### src/rtl/cmd_uart_tx.sv
// rtl/cmd_uart_tx.sv - 16-bit command serializer: two 8N1 UART frames, high byte first
//
// Ports:
//   clk      in   system clock, rising edge
//   rst      in   asynchronous active-high reset
//   cmd      in   [15:0] command word, captured when send_cmd is accepted
//   send_cmd in   one-cycle transmit request, honoured only when idle
//   TX       out  registered serial line, idle high
//   busy     out  command in flight
//   cmd_sent out  level, last command fully shifted out; cleared by next accept

module cmd_uart_tx #(
    parameter int BAUD_CYCLES = 2604
) (
    input  logic        clk,
    input  logic        rst,
    input  logic [15:0] cmd,
    input  logic        send_cmd,
    output logic        TX,
    output logic        busy,
    output logic        cmd_sent
);

    localparam int CW = (BAUD_CYCLES > 1) ? $clog2(BAUD_CYCLES) : 1;
    localparam logic [CW-1:0] BAUD_LAST = CW'(BAUD_CYCLES - 1);

    typedef enum logic [1:0] {
        IDLE  = 2'd0,
        START = 2'd1,
        DATA  = 2'd2,
        STOP  = 2'd3
    } state_t;

    state_t         state_q, state_d;
    logic [CW-1:0]  baud_q, baud_d;
    logic [2:0]     bit_q, bit_d;
    logic           byte_sel_q, byte_sel_d;   // 0: high byte, 1: low byte
    logic [7:0]     shift_q, shift_d;
    logic [15:0]    hold_q, hold_d;
    logic           tx_q, tx_d;
    logic           sent_q, sent_d;

    logic           bit_wrap;
    logic [7:0]     cur_byte;

    assign bit_wrap = (baud_q == BAUD_LAST);
    // Byte for the frame in progress; the shift register is refreshed from
    // the hold register as each data phase begins.
    assign cur_byte = byte_sel_q ? hold_q[7:0] : hold_q[15:8];

    always_ff @(posedge clk or posedge rst) begin
        if (rst) begin
            state_q    <= IDLE;
            baud_q     <= '0;
            bit_q      <= '0;
            byte_sel_q <= 1'b0;
            shift_q    <= '0;
            hold_q     <= '0;
            tx_q       <= 1'b1;
            sent_q     <= 1'b0;
        end else begin
            state_q    <= state_d;
            baud_q     <= baud_d;
            bit_q      <= bit_d;
            byte_sel_q <= byte_sel_d;
            shift_q    <= shift_d;
            hold_q     <= hold_d;
            tx_q       <= tx_d;
            sent_q     <= sent_d;
        end
    end

    always_comb begin
        state_d    = state_q;
        baud_d     = baud_q;
        bit_d      = bit_q;
        byte_sel_d = byte_sel_q;
        shift_d    = shift_q;
        hold_d     = hold_q;
        tx_d       = tx_q;
        sent_d     = sent_q;

        if (state_q != IDLE) begin
            baud_d = bit_wrap ? '0 : baud_q + 1'b1;
        end

        case (state_q)
            IDLE: begin
                baud_d = '0;
                tx_d   = 1'b1;
                if (send_cmd) begin
                    hold_d     = cmd;
                    shift_d    = cmd[15:8];
                    byte_sel_d = 1'b0;
                    bit_d      = '0;
                    sent_d     = 1'b0;
                    tx_d       = 1'b0;      // start bit appears the next cycle
                    state_d    = START;
                end
            end
            START: begin
                if (bit_wrap) begin
                    shift_d = cur_byte;
                    tx_d    = cur_byte[0];
                    bit_d   = '0;
                    state_d = DATA;
                end
            end
            DATA: begin
                if (bit_wrap) begin
                    if (bit_q == 3'd7) begin
                        tx_d    = 1'b1;
                        state_d = STOP;
                    end else begin
                        shift_d = {1'b0, shift_q[7:1]};
                        tx_d    = shift_q[1];
                        bit_d   = bit_q + 3'd1;
                    end
                end
            end
            STOP: begin
                if (bit_wrap) begin
                    if (!byte_sel_q) begin
                        // Low byte follows immediately, no idle gap.
                        shift_d    = hold_q[7:0];
                        byte_sel_d = 1'b1;
                        tx_d       = 1'b0;
                        state_d    = START;
                    end else begin
                        byte_sel_d = 1'b0;
                        sent_d     = 1'b1;
                        state_d    = IDLE;
                    end
                end
            end
            default: begin
                state_d = IDLE;
                tx_d    = 1'b1;
            end
        endcase
    end

    assign TX       = tx_q;
    assign busy     = (state_q != IDLE);
    assign cmd_sent = sent_q;

endmodule

### config.mk
export PLATFORM = ihp-sg13g2
export DESIGN_NAME = cmd_uart_tx
export DESIGN_NICKNAME = d
export VERILOG_FILES = /design/src/rtl/cmd_uart_tx.sv
export SDC_FILE = /design/constraint.sdc
export NUM_CORES = 1
export LEC_CHECK = 0
export BUFFER_PORTS_ARGS = -buffer_cell sg13g2_buf_4
export CORE_MARGIN = 20
export CORE_UTILIZATION = 58
export DETAILED_ROUTE_END_ITERATION = 10
export PLACE_DENSITY = 0.87
export RECOVER_POWER = 25
export SYNTH_ARGS = -nofsm -noshare
export SYNTH_HDL_FRONTEND = slang
export SYNTH_SLANG_ARGS = --single-unit
### constraint.sdc
create_clock -name clk -period 1.88 [get_ports clk]
set_clock_uncertainty 0.2 [all_clocks]
set_input_delay 0.094 -clock clk [delete_from_list [all_inputs] [get_ports clk]]
set_output_delay 0.094 -clock clk [all_outputs]
set_load 0.005 [all_outputs]
==> out/summary.txt, run 1 <==
post-synthesis sequential area ratio: 52.9%
YS warnings: 1
core area: 0.00655 mm2
Clk pwr share: 24.1%
share of layout cells above drive strength 1: 12.5%
CP Launch Type: flop
CTS tree: built
Achievable Freq: 629 MHz
DR vias: 1784
Detail Route Antenna Nets: 0
first-pass GRT wire length: 11700 um
via/cell ratio: 6.53
most frequent cells in the layout: 43 x dfrbpq_1, 30 x mux2_1, 29 x buf_4, 19 x nor2_1
1st-pass router iterations: 4
Worst Path Required: 1.79 ns
LEAKAGE: 145 nW
setup TNS: 0 ns
Worst Path Arrival: 1.50 ns
ys flop type: dfrbpq_1
Register Area: 0.00211 mm2
TritonCTS buffer count: 9
RSZ-0062 raised after global routing: false
Initial Util: 60.8%
routability congestion estimate: 0.492
most common cell after layout, fill and taps aside: dfrbpq_1
# fillers: 284
total die area: 0.0151 mm2
vias in the first global route: 1787
status: finished, final reports clean
WL Metal2: 4040 um
FF-to-FF End: shift_q[5]
Synth Cell Area: 0.00398 mm2
flop and latch count out of synthesis: 43
sequential power share: 72.2%
wire length on Metal3: 2930 um
share of the synthesized area in the top cell type: 52.9%
P&R area growth vs syn: 20.0%
Metal4 wire length: 396 um
Final #Nets: 289
GRT Residual Overflow: 0
FF-to-FF Start: baud_q[8]
Slew HR: 89.0%
Max Cap Viol: 0
clk buf depth: 2
PortBufs: 21
# rows: 21
internal power: 1.41 mW
Psw: 0.234 mW
ant diodes: 0
largest net degree at the start of global routing: 9
maximum vdd drop: 0.00272 V
DP HPWL: 5230 um
top sig layer: Metal4
drt initial violations: 180
final setup margin: 0.289 ns
Post-Syn Area per Cell: 18.9 um2
critical path type: reg -> reg
# setup viols final: 0
clock-pin slew on the worst setup and hold paths: 0.05 ns
Netlist cell types: 28
Clk Tree Root Cell: buf_4
Post-Synthesis Cells: 211
Logic pwr share: 3.7%
number of max-slew violations in the final report: 0
die height: 123 um
number of setup buffers added after CTS: 0
H-tree depth: 3
Mapped Nets: 230
Post-Route WL: 7370 um
Util after Layout: 73.0%
CP max FO: 7
drt wl/cell: 27.0 um
Fin. Hold Viols: 0
worst-margin pin slew: 0.275 ns
Multi-input gate area: 0.00174 mm2
clk sink count: 43
CP endpoint kind: flop
power per cell area: 343 mW/mm2
Final min period: 1.59 ns
largest area contributor in the netlist: dfrbpq_1
origin of the worst setup path: baud_q[8]
max-fanout violation count: 0
dpl ws: 0.282 ns
sw frac: 14.3%
DRC viols: 0
Hold Path Class: reg -> reg
Period Utilization, post-route: 84.6%
Area contributors post-synth: dfrbpq_1 53%, mux2_1 14%, a22oi_1 4.1%
die width: 123 um
insertion delay to the later sink of the worst-skew pair: 0.23 ns
cells on worst reg2reg path: 6
# IOs: 22
initial antenna violation count: 0
number of tapcells: 0
Worst setup endpoint: shift_q[5]
FF-to-FF setup slack: 0.29 ns
gr usage total: 6.98%
-- repair_timing --
action	CTS	global route
endpoints found under the hold margin	22	0
hold buffers	17	0
resized for setup	0	0
-- flip-flops by register name, indices dropped and copies added, names as in the netlist --
register,cells
TX,1
baud_q,12
bit_q,3
byte_sel_q,1
cmd_sent,1
hold_q,16
shift_q,7
state_q,2
-- Yosys cell counts, types with 2 or more instances --
| library cell | number |
|---|---|
| buf_4 | 2 |
| nor4_1 | 2 |
| nand2_1 | 12 |
| and4_1 | 2 |
| nor3_1 | 2 |
| a22oi_1 | 15 |
| xor2_1 | 6 |
| inv_1 | 6 |
| a221oi_1 | 2 |
| nand3b_1 | 2 |
| buf_2 | 3 |
| a21o_1 | 2 |
| mux2_1 | 30 |
| a21oi_1 | 4 |
| nand2b_1 | 2 |
| nand4_1 | 5 |
| nor2_1 | 19 |
| buf_1 | 5 |
| nand3_1 | 4 |
| o21ai_1 | 17 |
| dfrbpq_1 | 43 |
| nor2b_1 | 6 |
| xnor2_1 | 6 |
| and2_1 | 10 |
-- worst min path at each step --
| stage | startpoint | endpoint | slack (ns) | cells after the start |
|---|---|---|---|---|
| final | baud_q[0] | baud_q[0] | 0.11 | 1 |
| after global routing | hold_q[7] | hold_q[7] | 0.13 | 1 |
| after CTS | rst | baud_q[9] | 0.003 | 2 |
| after detailed placement | baud_q[0] | baud_q[0] | 0.09 | 1 |
| after global placement | baud_q[0] | baud_q[0] | 0.08 | 1 |
| after floorplan | cmd[10] | hold_q[10] | 0.03 | 1 |
-- power groups by stage --
| stage | combinational, mW | sequential (mW) | clock, mW |
|---|---|---|---|
| CTS | 0.0607 | 1.18 | 0.397 |
| detailed placement | 0.0384 | 1.20 | 0 |
| global route | 0.0645 | 1.18 | 0.437 |
| global placement | 0.0368 | 1.20 | 0 |
| floorplan | 0.00982 | 1.20 | 0 |
| finish | 0.0610 | 1.18 | 0.396 |
-- per-stage QoR --
step / instance area [um2] / instances / hold slack (ns) / total power, mW
detailed placement: 4350 / 242 / 0.0892 / 1.24
CTS: 4780 / 273 / 0.00326 / 1.64
global placement: 4350 / 242 / 0.0763 / 1.24
finish: 4780 / 273 / 0.108 / 1.64
global route: 4780 / 273 / 0.133 / 1.68
floorplan: 3980 / 211 / 0.0253 / 1.21
-- cell families (layout without fill, tap and decap cells) --
group	Yosys count	in the layout	synth area share, %
AOI/OAI and AO/OA	40	40	10.2
xor gates and xnor gates	12	12	4.37
DFF	43	43	52.9
muxes	30	30	13.7
buffers and inverters	17	79	3.33
and+or+nand+nor	69	69	15.5
-- final cells by class --
type	instances	area share (%)
Inverter	7	0.835
Timing Repair Buffer	58	15.3
Multi-Input combinational cell	151	36.5
Clock buffer	9	2.73
Sequential cell	43	44.1
Clock inverter	5	0.569
-- routing by layer --
metal,up-vias,track usage [%]
Metal1,908,-
Metal2,812,19.0
Metal3,64,9.90
Metal4,0,0.216
Metal5,-,0
-- worst max-delay path: stages, from the launching register on --
cell	delay [ns]
dfrbpq_1	0.22
nand2b_1	0.11
nor4_2	0.19
nand4_1	0.15
a221oi_1	0.17
buf_1	0.22
mux2_1	0.22
Note: power is estimated with default switching activity, not from simulation.
==> inputs of run 2 (changes only) <==
--- a/config.mk
+++ b/config.mk
@@ -7,9 +7,9 @@
 export LEC_CHECK = 0
 export BUFFER_PORTS_ARGS = -buffer_cell sg13g2_buf_4
 export CORE_MARGIN = 20
-export CORE_UTILIZATION = 58
+export CORE_UTILIZATION = 53
 export DETAILED_ROUTE_END_ITERATION = 10
-export PLACE_DENSITY = 0.87
+export PLACE_DENSITY = 0.84
 export RECOVER_POWER = 25
 export SYNTH_ARGS = -nofsm -noshare
 export SYNTH_HDL_FRONTEND = slang
==> constraint.sdc (replaced) <==
create_clock -name clk -period 1.34 [get_ports clk]
set_clock_uncertainty 0.2 [all_clocks]
set_input_delay 0.067 -clock clk [delete_from_list [all_inputs] [get_ports clk]]
set_output_delay 0.067 -clock clk [all_outputs]
set_load 0.005 [all_outputs]
==> out/summary.txt, run 2 (synthesis gave the netlist of run 1 again) <==
status: finished, violations left
failing checks: setup timing
Clk Tree Root Cell: buf_4
cells on worst reg2reg path: 7
top cell family by delay on the critical path: buffers and inverters
via/cell ratio: 6.23
maximum vdd drop: 0.00421 V
LEAKAGE: 172 nW
share of layout cells above drive strength 1: 16.3%
total die area: 0.0160 mm2
# setup viols final: 18
die width: 127 um
routability congestion estimate: 0.491
DR vias: 1870
Util after Layout: 70.2%
clk buf depth: 2
Largest regs: hold_q (16), baud_q (12), shift_q (7)
Final Non-Filler Cells: 300
DP HPWL: 5350 um
WL Metal2: 4420 um
Largest register FFs: 16
largest net degree at the start of global routing: 9
CP bufs+invs: 2
CP Launch Type: flop
number of tapcells: 0
vias in the first global route: 1819
Final #Nets: 316
FF-to-FF Start: baud_q[8]
DRC viols: 0
PortBufs: 21
Metal4 wire length: 233 um
# fillers: 320
# IOs: 22
Period Utilization, post-route: 105%
total chip power: 2.29 mW
Final min period: 1.41 ns
1st-pass router iterations: 4
critical path type: reg -> reg
slowest CP cell: dfrbpq_1
Slew HR: 89.9%
power per cell area: 455 mW/mm2
Multi-input gate area: 0.00178 mm2
gr usage total: 6.77%
Hold Path Class: reg -> reg
Max Cap Viol: 0
most common cell after layout, fill and taps aside: dfrbpq_1
first-pass GRT wire length: 12000 um
H-tree depth: 3
ant diodes: 0
# rows: 22
largest reg by FF count: hold_q
WHS Endpoint: hold_q[9]
wire length on Metal3: 2950 um
FF-to-FF setup slack: -0.07 ns
TritonCTS buffer count: 9
CP max FO: 7
Worst Path Arrival: 1.32 ns
CP Cell Sequence: nand2b_1 -> nor4_2 -> buf_1 -> a21oi_1 -> a221oi_1 -> buf_4 -> mux2_1
Initial Util: 55.4%
P&R area growth vs syn: 26.7%
clock-pin slew on the worst setup and hold paths: 0.04 ns
drt initial violations: 140
FF-to-FF End: shift_q[3]
worst-margin pin slew: 0.253 ns
Detail Route Antenna Nets: 0
CP endpoint kind: flop
core area: 0.00719 mm2
CTS tree: built
setup TNS: -0.453 ns
min-delay src: hold_q[9]
max-fanout violation count: 0
Achievable Freq: 709 MHz
Register Area: 0.00211 mm2
Worst Path Required: 1.25 ns
drt wl/cell: 25.3 um
clk sink count: 43
most frequent cells in the layout: 42 x dfrbpq_1, 38 x buf_1, 30 x mux2_1, 28 x buf_4, 18 x dlygate4sd3_1
cell total after placement: 264
Hold Crit Depth: 1
die height: 127 um
number of max-slew violations in the final report: 0
GRT Residual Overflow: 0
CP peak stage delay: 0.18 ns
Fin. Hold Viols: 0
RSZ-0062 raised after global routing: true
insertion delay to the later sink of the worst-skew pair: 0.23 ns
initial antenna violation count: 0
Post-Route WL: 7600 um
final setup margin: -0.0712 ns
run 2: timing repair:
item	4_1_cts	5_1_grt
setup buffers	3	2
pin swaps	3	8
setup endpoints to repair	8	33
resized for setup	3	11
hold buffers	18	0
hold endpoints to repair	27	0
run 2: layout make-up:
| cell class | instances | area share, % |
|---|---|---|
| flip-flops and latches | 43 | 41.8 |
| multi-input cells | 151 | 35.4 |
| repair buffers | 85 | 18.9 |
| clock buffers | 9 | 2.59 |
| inverters | 7 | 0.827 |
| clock inverters | 5 | 0.540 |
run 2: worst max path at each step:
stage	startpoint	endpoint	cells past startpoint	slack [ns]
final	baud_q[8]	shift_q[3]	7	-0.07
after global routing	baud_q[5]	shift_q[3]	6	-0.10
after CTS	baud_q[8]	shift_q[7]	6	-0.04
after detailed placement	baud_q[11]	shift_q[3]	6	-0.04
after global placement	baud_q[10]	shift_q[6]	6	-0.02
after floorplan	baud_q[10]	shift_q[1]	6	0.002
run 2: layer usage:
layer / track usage [%] / part of all wire, %
Metal4: 0.0894 / 3.1
Metal3: 9.31 / 39
Metal5: 0 / 0
Metal2: 19.0 / 58
run 2: metrics by stage:
step	hold slack (ns)	setup WS, ns	area, um2
2_1_floorplan	-0.00169	0.00161	3980
3_3_place_gp	0.0611	-0.0150	4530
3_5_place_dp	0.0625	-0.0426	4530
4_1_cts	0.122	-0.0367	5020
5_1_grt	0.132	-0.104	5040
6_report	0.120	-0.0712	5040
run 2: where the power goes:
part / internal (mW) / total [mW] / switching, mW
clock: 0.258 / 0.544 / 0.286
combinational: 0.0563 / 0.0875 / 0.0311
sequential: 1.66 / 1.66 / 0
total: 1.98 / 2.29 / 0.317
==> inputs of run 3 (changes only) <==
--- a/config.mk
+++ b/config.mk
@@ -6,6 +6,7 @@
 export NUM_CORES = 1
 export LEC_CHECK = 0
 export BUFFER_PORTS_ARGS = -buffer_cell sg13g2_buf_4
+export CORE_ASPECT_RATIO = 1.75
 export CORE_MARGIN = 20
 export CORE_UTILIZATION = 53
 export DETAILED_ROUTE_END_ITERATION = 10
==> out/summary.txt, run 3 (synthesis gave the netlist of run 1 again) <==
first-pass GRT wire length: 12500 um
Max Cap Viol: 0
max-fanout violation count: 0
# IOs: 22
P&R area growth vs syn: 27.8%
Largest register FFs: 16
RSZ-0062 raised after global routing: true
DRC viols: 0
ant diodes: 0
clk buf depth: 2
number of tapcells: 0
via/cell ratio: 6.44
maximum vdd drop: 0.00889 V
GRT Residual Overflow: 0
Worst Path Arrival: 1.33 ns
largest reg by FF count: hold_q
PortBufs: 21
Largest regs: hold_q (16), baud_q (12), shift_q (7)
number of max-slew violations in the final report: 0
LEAKAGE: 166 nW
routability congestion estimate: 0.473
Clk Tree Root Cell: buf_4
die width: 106 um
Slew HR: 89.5%
Worst Path Required: 1.24 ns
worst-margin pin slew: 0.263 ns
Detail Route Antenna Nets: 0
drt initial violations: 171
Final min period: 1.43 ns
insertion delay to the later sink of the worst-skew pair: 0.22 ns
Post-Route WL: 8060 um
largest net degree at the start of global routing: 9
Period Utilization, post-route: 107%
critical path type: reg -> reg
share of layout cells above drive strength 1: 17.7%
CP max FO: 7
Achievable Freq: 701 MHz
CP Cell Sequence: nand2b_1 -> nor4_2 -> nand4_1 -> a221oi_1 -> buf_4 -> mux2_1
core area: 0.00716 mm2
final setup margin: -0.0872 ns
die height: 155 um
vias in the first global route: 1906
power per cell area: 451 mW/mm2
CP Launch Type: flop
DP HPWL: 5740 um
gr usage total: 7.19%
initial antenna violation count: 0
total die area: 0.0163 mm2
CP endpoint kind: flop
1st-pass router iterations: 4
status: finished, violations left
CP peak stage delay: 0.18 ns
Fin. Hold Viols: 0
slowest CP cell: dfrbpq_1
CTS tree: built
# setup viols final: 7
Hold Path Class: reg -> reg
clock-pin slew on the worst setup and hold paths: 0.04 ns
Final #Nets: 321
DR vias: 1965
# fillers: 318
most common cell after layout, fill and taps aside: dfrbpq_1
Util after Layout: 71.1%
H-tree depth: 3
TritonCTS buffer count: 9
clk sink count: 43
failing checks: setup timing
drt wl/cell: 26.4 um
# rows: 29
most frequent cells in the layout: 42 x dfrbpq_1, 38 x buf_1, 31 x buf_4, 30 x mux2_1, 18 x nor2_1
Initial Util: 55.7%
setup TNS: -0.535 ns
total chip power: 2.30 mW
## run 3: changes by cell type in the layout (fill, tap and decap cells not counted), moves of 2 or more
cell / change
buf_2: +4
buf_4: +3
dlygate4sd2_1: -2
nor2b_1: +2
nor2b_2: -2
## run 3: cell type report
class                   instances  area [um2]  area share, %
repair buffers                 90        1010           19.9
multi-input cells             151        1770           34.9
flip-flops and latches         43        2110           41.4
clock inverters                 5        27.2          0.535
inverters                       7        39.9          0.784
clock buffers                   9         131           2.57
## run 3: final timing paths
path / from / endpoint / slack [ns] / cells past startpoint
max in group asynchronous: rst / shift_q[5] / 0.26 / 4
min: cmd_sent / cmd_sent / 0.11 / 1
max: baud_q[8] / shift_q[1] / -0.09 / 6
max reg2reg: baud_q[8] / shift_q[1] / -0.09 / 6
min reg2reg: cmd_sent / cmd_sent / 0.11 / 1
min in group asynchronous: rst / hold_q[4] / 0.13 / 2
## run 3: metrics by stage
| step | setup slack [ns] | instance area [um2] | cells | hold WS, ns |
|---|---|---|---|---|
| floorplan | 0.00161 | 3980 | 211 | -0.00169 |
| global placement | 0.000378 | 4590 | 266 | 0.0618 |
| detailed placement | -0.0249 | 4590 | 266 | 0.0650 |
| CTS | -0.0248 | 5060 | 299 | 0.0113 |
| global route | -0.143 | 5090 | 305 | 0.129 |
| finish | -0.0872 | 5090 | 305 | 0.115 |
## run 3: routing by layer
layer	global-route usage, %	wire length (um)
Metal2	21.7	4770
Metal3	8.25	2660
Metal4	0.565	630
Metal5	0	0
## run 3: critical path, delay by kind of cell, from the launching register on
kind	cells	cell delay [ns]
AND/OR/NAND/NOR	3	0.41
flip-flops	1	0.18
AO/OA/AOI/OAI	1	0.18
multiplexers	1	0.18
buffers and inverters	1	0.16
## run 3: report_power, final
part / internal (mW) / switching (mW) / total, mW
registers: 1.66 / 0 / 1.66
clock network: 0.258 / 0.290 / 0.548
logic: 0.0556 / 0.0330 / 0.0886
## run 3: timing repair
action | CTS | global route
hold buffers | 17 | 0
hold endpoints to repair | 24 | 0
pin swaps | 3 | 10
setup buffers | 2 | 7
resized for setup | 2 | 9
setup endpoints to repair | 11 | 37
